**src/rtl/crc8_frame_checker_pkg.sv**
```systemverilog
// Shared definitions for the CRC-8 framed link: FSM states, delimiter
// K-characters and the byte-wide CRC-8 step used on both link ends.
package crc8_frame_checker_pkg;

    typedef enum logic [1:0] {
        ST_HUNT,
        ST_PAYLOAD,
        ST_CRC,
        ST_EOF
    } frame_state_t;

    localparam logic [7:0] K28_5 = 8'hBC;
    localparam logic [7:0] K28_1 = 8'h3C;

    // MSB-first, non-reflected, no final XOR.
    function automatic logic [7:0] crc8_next(
        input logic [7:0] crc,
        input logic [7:0] data,
        input logic [7:0] poly
    );
        logic [7:0] c;
        c = crc ^ data;
        for (int i = 0; i < 8; i++) begin
            c = c[7] ? ((c << 1) ^ poly) : (c << 1);
        end
        return c;
    endfunction

endpackage

```
**src/rtl/crc8_frame_checker_crc8_byte_update.sv**
```systemverilog
// Combinational next-CRC for one byte.
module crc8_byte_update
    import crc8_frame_checker_pkg::*;
#(
    parameter logic [7:0] POLY = 8'h07
) (
    input  logic [7:0] crc,
    input  logic [7:0] data,
    output logic [7:0] next_crc
);

    assign next_crc = crc8_next(crc, data, POLY);

endmodule

```
**config.mk**
```make
export PLATFORM = asap7
export DESIGN_NAME = crc8_byte_update
export DESIGN_NICKNAME = d
export VERILOG_FILES = /design/src/rtl/crc8_frame_checker_pkg.sv /design/src/rtl/crc8_frame_checker_crc8_byte_update.sv
export SDC_FILE = /design/constraint.sdc
export NUM_CORES = 1
export LEC_CHECK = 0
export BUFFER_PORTS_ARGS = -buffer_cell BUFx3_ASAP7_75t_R
export CELL_PAD_IN_SITES_DETAIL_PLACEMENT = 0
export CELL_PAD_IN_SITES_GLOBAL_PLACEMENT = 1
export CORE_AREA = 1 1 5.1 5.3
export CORNER = BC
export DETAILED_ROUTE_END_ITERATION = 10
export DIE_AREA = 0 0 6.1 6.3
export GPL_ROUTABILITY_DRIVEN = 1
export PLACE_DENSITY = 0.78
export SYNTH_ARGS = -nofsm -noshare
export SYNTH_HDL_FRONTEND = slang
export SYNTH_SLANG_ARGS = --single-unit
```
**constraint.sdc**
```tcl
# times in ps, capacitances in fF
create_clock -name vclk -period 100
set_input_delay 15 -clock vclk [all_inputs]
set_output_delay 15 -clock vclk [all_outputs]
set_load 0.5 [all_outputs]
```
[Yosys cells after proc, flatten, opt, wreduce, memory -nomap -nowiden]
Index checks and enable logic that the tools add are counted.
Operators by class
  mux-type cells: 8
  bitwise logic cells: 9
Operators with widths (count)
  2-to-1 mux 3 bit: 8
  NOT 3 bit: 8
  bitwise XOR 8 bit: 1
Storage, ports and cells
  flip-flop bits (word level): 0
  output and inout bits: 8
  word-level logic and storage cells: 17

[Longest topological paths before layout]
Gate-level depths: netlist of the first run.
  depth after elaboration: 17
  depth in mapped cells: 3
  depth with buffers taken out: 3

[Worst setup path after synthesis of the first run]
OpenSTA, ideal clock, no wires.
  path kind: input port to output port
  from: in data[1]
  to: out next_crc[3]
  arrival time: 85.8 ps
  required time: 85.0 ps
  setup slack: -0.8 ps
  stages on the path: 3
  cell sequence: XNOR2x2 -> XOR2x2 -> XNOR2x1
On the way
  word-level cells in the longest chain between the ends: 4
RTL lines
  start: declaration: RTL line crc8_frame_checker_crc8_byte_update.sv:8  | input logic [7:0] data,
  bitwise XOR 8 bit (*): RTL line crc8_frame_checker_pkg.sv:22  | c = crc ^ data;
  NOT 3 bit (no line)
  2-to-1 mux 3 bit (*) (2 in a row): RTL line crc8_frame_checker_pkg.sv:24  | c = c[7] ? ((c << 1) ^ poly) : (c << 1);
  end: declaration: RTL line crc8_frame_checker_crc8_byte_update.sv:9  | output logic [7:0] next_crc
Mark *: on every way between the ends. The rest lies on a longest branch, timed or not.

[Worst setup path after layout of the first run]
  from: in data[0]
  to: out next_crc[2]
On the way
  word-level cells in the longest chain between the ends: 6
RTL lines (RTL line)
  bitwise XOR 8 bit (*): crc8_frame_checker_pkg.sv:22
  NOT 3 bit (no line)
  2-to-1 mux 3 bit (*): crc8_frame_checker_pkg.sv:24
  NOT 3 bit (no line)
  2-to-1 mux 3 bit (*) (2 in a row): crc8_frame_checker_pkg.sv:24
Marks and branches as above.

==> impl_metrics.yaml, run 1 <==
critical_path:
  worstPathMaxFanout: 3
  cp-end-kind: "output pin"
  crit_type: "in -> out"
  required_ps: 85
  arrival_ps: 109
  start_kind: "input port"
final_layout:
  numSequentialCells: 0
  finalNonFillerCells: 80
  design_area_sq_um: 7.61
  syn2layout_area_growth_pct: 114
  nClkBuffers: 0
  drive_gt1_share_pct: 74.0
  regArea_sq_um: 0
  nets: 68
  antenna-diode-count: 0
drt:
  wl_m3_um: 31
  drc: 0
  dr.pass1.iters: 1
  wire_per_inst_um: 0.875
  m2_length_um: 20
  route.m4.wl_um: 11
  dr_total_vias: 267
  drt_wl_total_um: 70
  viasPerCell: 3.34
  postRouteAntennaNets: 0
  drtIter0Drc: 0
power_and_ir_drop:
  clockPowerShare_pct: 0
  irDropWorstVdd_mv: 5.13
  swShare_pct: 29.4
  seqPwrFrac_pct: 0
  internal-power_mw: 0.157
  p_per_area_nw_per_um2: 29100
  total_leakage_power_nw: 5.77
  p_switching_mw: 0.0652
  combPwrFrac_pct: 100.0
synthesis:
  yosysTopAreaCellShare_pct: 49.2
  yosysSeqAreaShare_pct: 0
  synth.net_count: 37
  synth_area_sq_um: 3.56
  netlist.top_cell.by_area: "XNOR2x1"
  synth_cell_types: 4
  synthesis.instances: 21
  avgSynthCellArea_sq_um: 0.169
  synth-warning-count: 1
  synth.area.top_cells: "XNOR2x1 49%, XNOR2x2 32%, XOR2x1 15%"
timing:
  rsz0062_at_grt: "true"
  fmax_mhz: 8080
  setup_viol: 8
  worst_slew_margin_rel_pct: 88.1
  worst_slack_ps: -23.7
  min_period_over_period_pct: 124
  slew_viol_final: 0
  tightest_slew_ps: 37.9
  hold_viol: 0
  tns_ps: -169
  period_needed_ps: 124
floorplan:
  core-area_sq_um: 16.4
  design.die.area_sq_um: 38.4
  start_util_pct: 21.7
  dieHeight_um: 6.30
  ioPinCount: 24
  die_w_um: 6.10
  rows: 15
hold_path:
  hold_path_depth: 5
  hold_class: "in -> out"
  min_from: "crc[2]"
  min_to: "next_crc[4]"
global_route:
  grt_pass1_vias: 318
  grt_max_degree: 4
  overflow: 0
  grt_pass1_wl_um: 126
  grtUsageTotal_pct: 2.48
placement:
  place.gp.congestion: 0.460
  placed_cells: 80
  dpl_cell_area_sq_um: 6.97
  io_buffer_count: 24
  pre_cts_ws_ps: -25.9
status:
  violations: "setup timing"
  outcome: "complete, but fails checks"
clock_network:
  postCtsSetupBuffers: 0
  cts_hold_buf: 0
run:
  cap_violations: 0
-- kinds of logic (layout without fill, tap and decap cells) --
kind of cell / count (synthesis) / in the layout / share of synthesized area, %
XOR/XNOR: 21 / 21 / 100
buffers and inverters: 0 / 29 / 0
-- what timing repair did --
item | in CTS | in global routing
pin swaps | 9 | 7
gates resized for setup | 19 | 0
cloned | 0 | 0
setup endpoints to repair | 8 | 8
-- how the worst max path moves through the flow --
stage                     startpoint           to  slack (ps)
after floorplan               crc[1]  next_crc[3]        -0.7
after global placement       data[6]  next_crc[1]         -25
after detailed placement     data[0]  next_crc[2]         -26
after CTS                    data[0]  next_crc[2]         -25
after global routing          crc[6]  next_crc[2]         -26
final                        data[0]  next_crc[2]         -24
-- cells in the final DEF (no fill, tap or decap) --
| cell type | instances |
|---|---|
| XOR2x1 | 3 |
| XNOR2x1 | 10 |
| BUFx6f | 7 |
| XOR2x2 | 1 |
| BUFx12f | 1 |
| BUFx4f | 2 |
| XNOR2x2 | 7 |
| BUFx3 | 19 |
-- area by class of cell --
type | instances | area, sq um
Tap cell | 30 | 0.875
Timing Repair Buffer | 29 | 3.18
Fill cell | 85 | 8.79
Multi-Input combinational cell | 21 | 3.56
-- worst max-delay path: stages --
cell and delay [ps]:
BUFx6f 9, XNOR2x2 25, XNOR2x1 24, XOR2x1 22, BUFx3 14
-- layer usage --
metal	track usage (%)	part of all wire (%)	up-vias
M3	5.21	44	26
M4	1.38	16	10
M1	-	-	102
M7	0	0	-
M5	1.20	10	0
M6	0	0	0
M2	4.33	29	129
-- through the flow --
| stage | total power [mW] | util (%) | hold WS (ps) |
|---|---|---|---|
| floorplan | 0.114 | - | 45.8 |
| global placement | 0.217 | 42.5 | 81.3 |
| detailed placement | 0.217 | 42.5 | 81.6 |
| CTS | 0.226 | 46.4 | 82.6 |
| global route | 0.232 | 46.4 | 83.7 |
| finish | 0.222 | 46.4 | 80.8 |
-- Yosys cell counts, drive strengths merged --
master and n:
XOR2 4, XNOR2 17
-- power groups by stage --
stage / Clock [mW] / Combinational [mW] / Sequential, mW
floorplan: 0 / 0.114 / 0
global placement: 0 / 0.217 / 0
detailed placement: 0 / 0.217 / 0
CTS: 0 / 0.226 / 0
global route: 0 / 0.232 / 0
finish: 0 / 0.222 / 0
No activity file was read; power rests on OpenSTA's default activity.
==> run 2: changes to the inputs <==
==> config.mk (replaced) <==
export PLATFORM = asap7
export DESIGN_NAME = crc8_byte_update
export DESIGN_NICKNAME = d
export VERILOG_FILES = /design/src/rtl/crc8_frame_checker_pkg.sv /design/src/rtl/crc8_frame_checker_crc8_byte_update.sv
export SDC_FILE = /design/constraint.sdc
export NUM_CORES = 1
export LEC_CHECK = 0
export BUFFER_PORTS_ARGS = -buffer_cell BUFx3_ASAP7_75t_R
export CELL_PAD_IN_SITES_DETAIL_PLACEMENT = 1
export CELL_PAD_IN_SITES_GLOBAL_PLACEMENT = 2
export CORE_MARGIN = 1
export CORE_UTILIZATION = 21
export CORNER = BC
export DETAILED_ROUTE_END_ITERATION = 10
export GPL_ROUTABILITY_DRIVEN = 1
export PLACE_DENSITY = 0.9
export SYNTH_ARGS = -nofsm -noshare
export SYNTH_HDL_FRONTEND = slang
export SYNTH_SLANG_ARGS = --single-unit
==> run 2 against run 1 <==
  * The flow still finishes with violations (setup timing)
  * Largest cell class unchanged
  * Non-clock buffer count did not move
  * Cell count fell by 2.5%
  * Flip-flop and latch count did not move
  * Highest routed layer unchanged
==> impl_metrics.yaml, run 2 (same netlist as run 1, synthesis figures left out) <==
status:
  outcome: "complete, but fails checks"
  violations: "setup timing"
timing:
  worst_slew_margin_rel_pct: 87.9
  holdWs_ps: 82.1
  worst_slack_ps: -23.8
  tightest_slew_ps: 38.8
  setup_viol: 8
  rsz0062_at_grt: "true"
  period_needed_ps: 124
  min_period_over_period_pct: 124
  slew_viol_final: 0
  hold_viol: 0
  fmax_mhz: 8080
  tns_ps: -173
floorplan:
  rows: 14
  design.die.area_sq_um: 37.4
  ioPinCount: 24
  die_w_um: 6.12
  start_util_pct: 23.2
  core-area_sq_um: 15.3
  dieHeight_um: 6.12
critical_path:
  required_ps: 85
  crit_type: "in -> out"
  worstPathMaxFanout: 3
  start_kind: "input port"
  cp-end-kind: "output pin"
  arrival_ps: 109
clock_network:
  cts_hold_buf: 0
run:
  cap_violations: 0
final_layout:
  fillers: 105
  nets: 68
  design_area_sq_um: 7.55
  mostFrequentLayoutCell: "BUFx3"
  nClkBuffers: 0
  syn2layout_area_growth_pct: 112
  drive_gt1_share_pct: 74.0
  finalNonFillerCells: 78
  final_cell_mix: "19 x BUFx3, 10 x XNOR2x1, 7 x XNOR2x2, 7 x BUFx6f, 3 x XOR2x1"
  fin_util_pct: 49.3
  numSequentialCells: 0
  regArea_sq_um: 0
  antenna-diode-count: 0
drt:
  drt_wl_total_um: 82
  dr_total_vias: 282
  drc: 0
  drtIter0Drc: 0
  route.m4.wl_um: 10
  wire_per_inst_um: 1.05
  dr.pass1.iters: 1
  viasPerCell: 3.62
  wl_m3_um: 36
  m2_length_um: 27
  postRouteAntennaNets: 0
placement:
  place.gp.congestion: 0.473
  pre_cts_ws_ps: -25.7
  dpl_cell_area_sq_um: 6.82
  io_buffer_count: 24
  placed_cells: 77
global_route:
  grt_max_degree: 4
  grt_pass1_vias: 306
  grtUsageTotal_pct: 2.97
  overflow: 0
  grt_pass1_wl_um: 136
power_and_ir_drop:
  fin_total_pwr_mw: 0.224
  total_leakage_power_nw: 5.77
  p_per_area_nw_per_um2: 29700
  irDropWorstVdd_mv: 4.91
hold_path:
  hold_class: "in -> out"
  hold_path_depth: 5
[run 2: cell counts in the layout (fill, tap and decap cells not counted)]
No cell type changed its count.
[run 2: power breakdown]
part	internal [mW]	switching (mW)	leakage, nW	total (mW)
combinational	0.157	0.0672	5.77	0.224
sequential	0	0	0	0
clock	0	0	0	0
[run 2: final timing paths]
path,start,endpoint,slack [ps]
worst min-delay path,crc[2],next_crc[4],82
worst max-delay path,data[0],next_crc[2],-24
[run 2: what timing repair did]
action	4_1_cts	5_1_grt
setup endpoints to repair	8	8
pin swaps	9	3
setup buffers	1	0
resized for setup	19	0
[run 2: final cells by class]
type                       count  area [sq um]  share of cell area [%]
multi-input combinational     21          3.56                    47.1
tap                           28         0.816                    10.8
timing repair buffer          29          3.18                    42.1
[run 2: critical path, cell delays in order]
cell     delay (ps)
BUFx6f            9
XNOR2x2          25
XNOR2x1          24
XOR2x1           22
BUFx3            14
[run 2: layer usage]
metal	up-vias	track usage (%)	share of wire (%)
M7	-	0	0
M3	26	5.94	44
M1	105	-	-
M6	0	0	0
M4	9	0.708	12
M5	0	1.58	9.8
M2	142	6.31	33
==> run 3: changes to the inputs <==
==> constraint.sdc (replaced) <==
# times in ps, capacitances in fF
create_clock -name vclk -period 105
set_input_delay 15.75 -clock vclk [all_inputs]
set_output_delay 15.75 -clock vclk [all_outputs]
set_load 0.5 [all_outputs]
==> run 3 against run 2 <==
  * Sequential share of layout area stayed put
  * Combinational power is 3% lower
  * Die area stayed put
  * The flow still finishes with violations (setup timing)
  * Worst hold slack better by 0.88 ps
  * Utilization is 0.95 points higher
  * Wire length is 2.4% higher
  * Global-route usage is 0.12 points lower
  * Critical path depth stayed put
  * Count of clock-buffer cells in the layout stayed put
  * Worst setup slack better by 3.3 ps
  * Total power is 3.1% lower
  * Cell area is 1.9% higher
==> impl_metrics.yaml, run 3 (same netlist as run 1, synthesis figures left out) <==
critical_path:
  worst_path_max_delay_cell: "XNOR2x2"
  cp-end-kind: "output pin"
  required_ps: 89
  cpPeakStageDelay_ps: 25
  cp_num_buf_inv: 2
  crit_path_cell_trace: "BUFx6f > XNOR2x2 > XNOR2x1 > XOR2x1 > BUFx3"
  start_kind: "input port"
  arrival_ps: 110
  crit_family: "XOR/XNOR gates"
  crit_type: "in -> out"
  worstPathMaxFanout: 3
drt:
  wl_m3_um: 41
  dr.pass1.iters: 1
  viasPerCell: 3.76
  drc: 0
  m2_length_um: 25
  drtIter0Drc: 0
  dr_total_vias: 297
  postRouteAntennaNets: 0
  wire_per_inst_um: 1.06
  route.m4.wl_um: 6
  drt_wl_total_um: 84
floorplan:
  design.die.area_sq_um: 37.4
  die_w_um: 6.12
  rows: 14
  dieHeight_um: 6.12
  ioPinCount: 24
  start_util_pct: 23.2
  core-area_sq_um: 15.3
timing:
  tightest_slew_ps: 39.0
  hold_viol: 0
  period_needed_ps: 125
  setup_viol: 8
  fmax_mhz: 7970
  worst_slew_margin_rel_pct: 87.8
  min_period_over_period_pct: 119
  holdWs_ps: 83.0
  rsz0062_at_grt: "true"
  worst_slack_ps: -20.4
  slew_viol_final: 0
power_and_ir_drop:
  combPwrFrac_pct: 100.0
  irDropWorstVdd_mv: 5.07
  p_per_area_nw_per_um2: 28200
  seqPwrFrac_pct: 0
  swShare_pct: 29.8
  clockPowerShare_pct: 0
  internal-power_mw: 0.152
  p_switching_mw: 0.0647
  total_leakage_power_nw: 5.92
status:
  outcome: "complete, but fails checks"
  violations: "setup timing"
placement:
  place.gp.congestion: 0.458
  pre_cts_ws_ps: -22.6
  placed_cells: 78
  io_buffer_count: 24
  hpwl_um: 81.3
final_layout:
  syn2layout_area_growth_pct: 116
  antenna-diode-count: 0
  nets: 69
  numSequentialCells: 0
  mostFrequentLayoutCell: "BUFx3"
  final_cell_mix: "20 x BUFx3, 10 x XNOR2x1, 9 x BUFx6f"
  fillers: 97
  drive_gt1_share_pct: 74.5
  regArea_sq_um: 0
  nClkBuffers: 0
  finalNonFillerCells: 79
global_route:
  grt_pass1_vias: 338
  grt_pass1_wl_um: 136
  grt_max_degree: 4
  overflow: 0
  grtUsageTotal_pct: 2.85
clock_network:
  cts_hold_buf: 0
hold_path:
  hold_class: "in -> out"
  min_to: "next_crc[4]"
  hold_path_depth: 5
  min_from: "crc[2]"
run:
  cap_violations: 0
## run 3: cell type report
| class | instances | area [sq um] | share of cell area [%] |
|---|---|---|---|
| multi-input combinational | 21 | 3.56 | 46.2 |
| tap | 28 | 0.816 | 10.6 |
| timing repair buffer | 30 | 3.32 | 43.2 |
## run 3: metal layers
layer / share of wire (%) / global-route usage [%] / vias up
M4: 7.1 / 0.708 / 20
M7: 0 / 0 / -
M2: 30 / 5.25 / 143
M1: - / - / 106
M6: 0 / 0 / 0
M5: 14 / 1.82 / 0
M3: 49 / 6.12 / 28
## run 3: what timing repair did
| item | in CTS | in global routing |
|---|---|---|
| resized for setup | 19 | 2 |
| setup endpoints to repair | 8 | 8 |
| setup buffers | 1 | 0 |
| pin swaps | 10 | 5 |
## run 3: worst max-delay path by stage
stage | start | end | depth (start not counted)
2_1_floorplan | data[1] | next_crc[3] | 3
3_3_place_gp | data[0] | next_crc[2] | 5
3_5_place_dp | data[6] | next_crc[1] | 5
4_1_cts | data[0] | next_crc[2] | 5
5_1_grt | data[0] | next_crc[2] | 5
6_report | data[0] | next_crc[2] | 5
## run 3: through the flow
step	setup TNS [ps]	instance area [sq um]	utilization [%]	power [mW]
6_report	-148	7.70	50.3	0.217
5_1_grt	-166	7.70	50.3	0.225
4_1_cts	-150	7.55	49.3	0.218
3_5_place_dp	-165	6.91	45.1	0.208
3_3_place_gp	-159	6.91	45.1	0.207
2_1_floorplan	0	3.56	-	0.109
## run 3: power by group through the flow
| stage | Sequential, mW | Clock [mW] | Combinational, mW |
|---|---|---|---|
| floorplan | 0 | 0 | 0.109 |
| global placement | 0 | 0 | 0.207 |
| detailed placement | 0 | 0 | 0.208 |
| CTS | 0 | 0 | 0.218 |
| global route | 0 | 0 | 0.225 |
| finish | 0 | 0 | 0.217 |
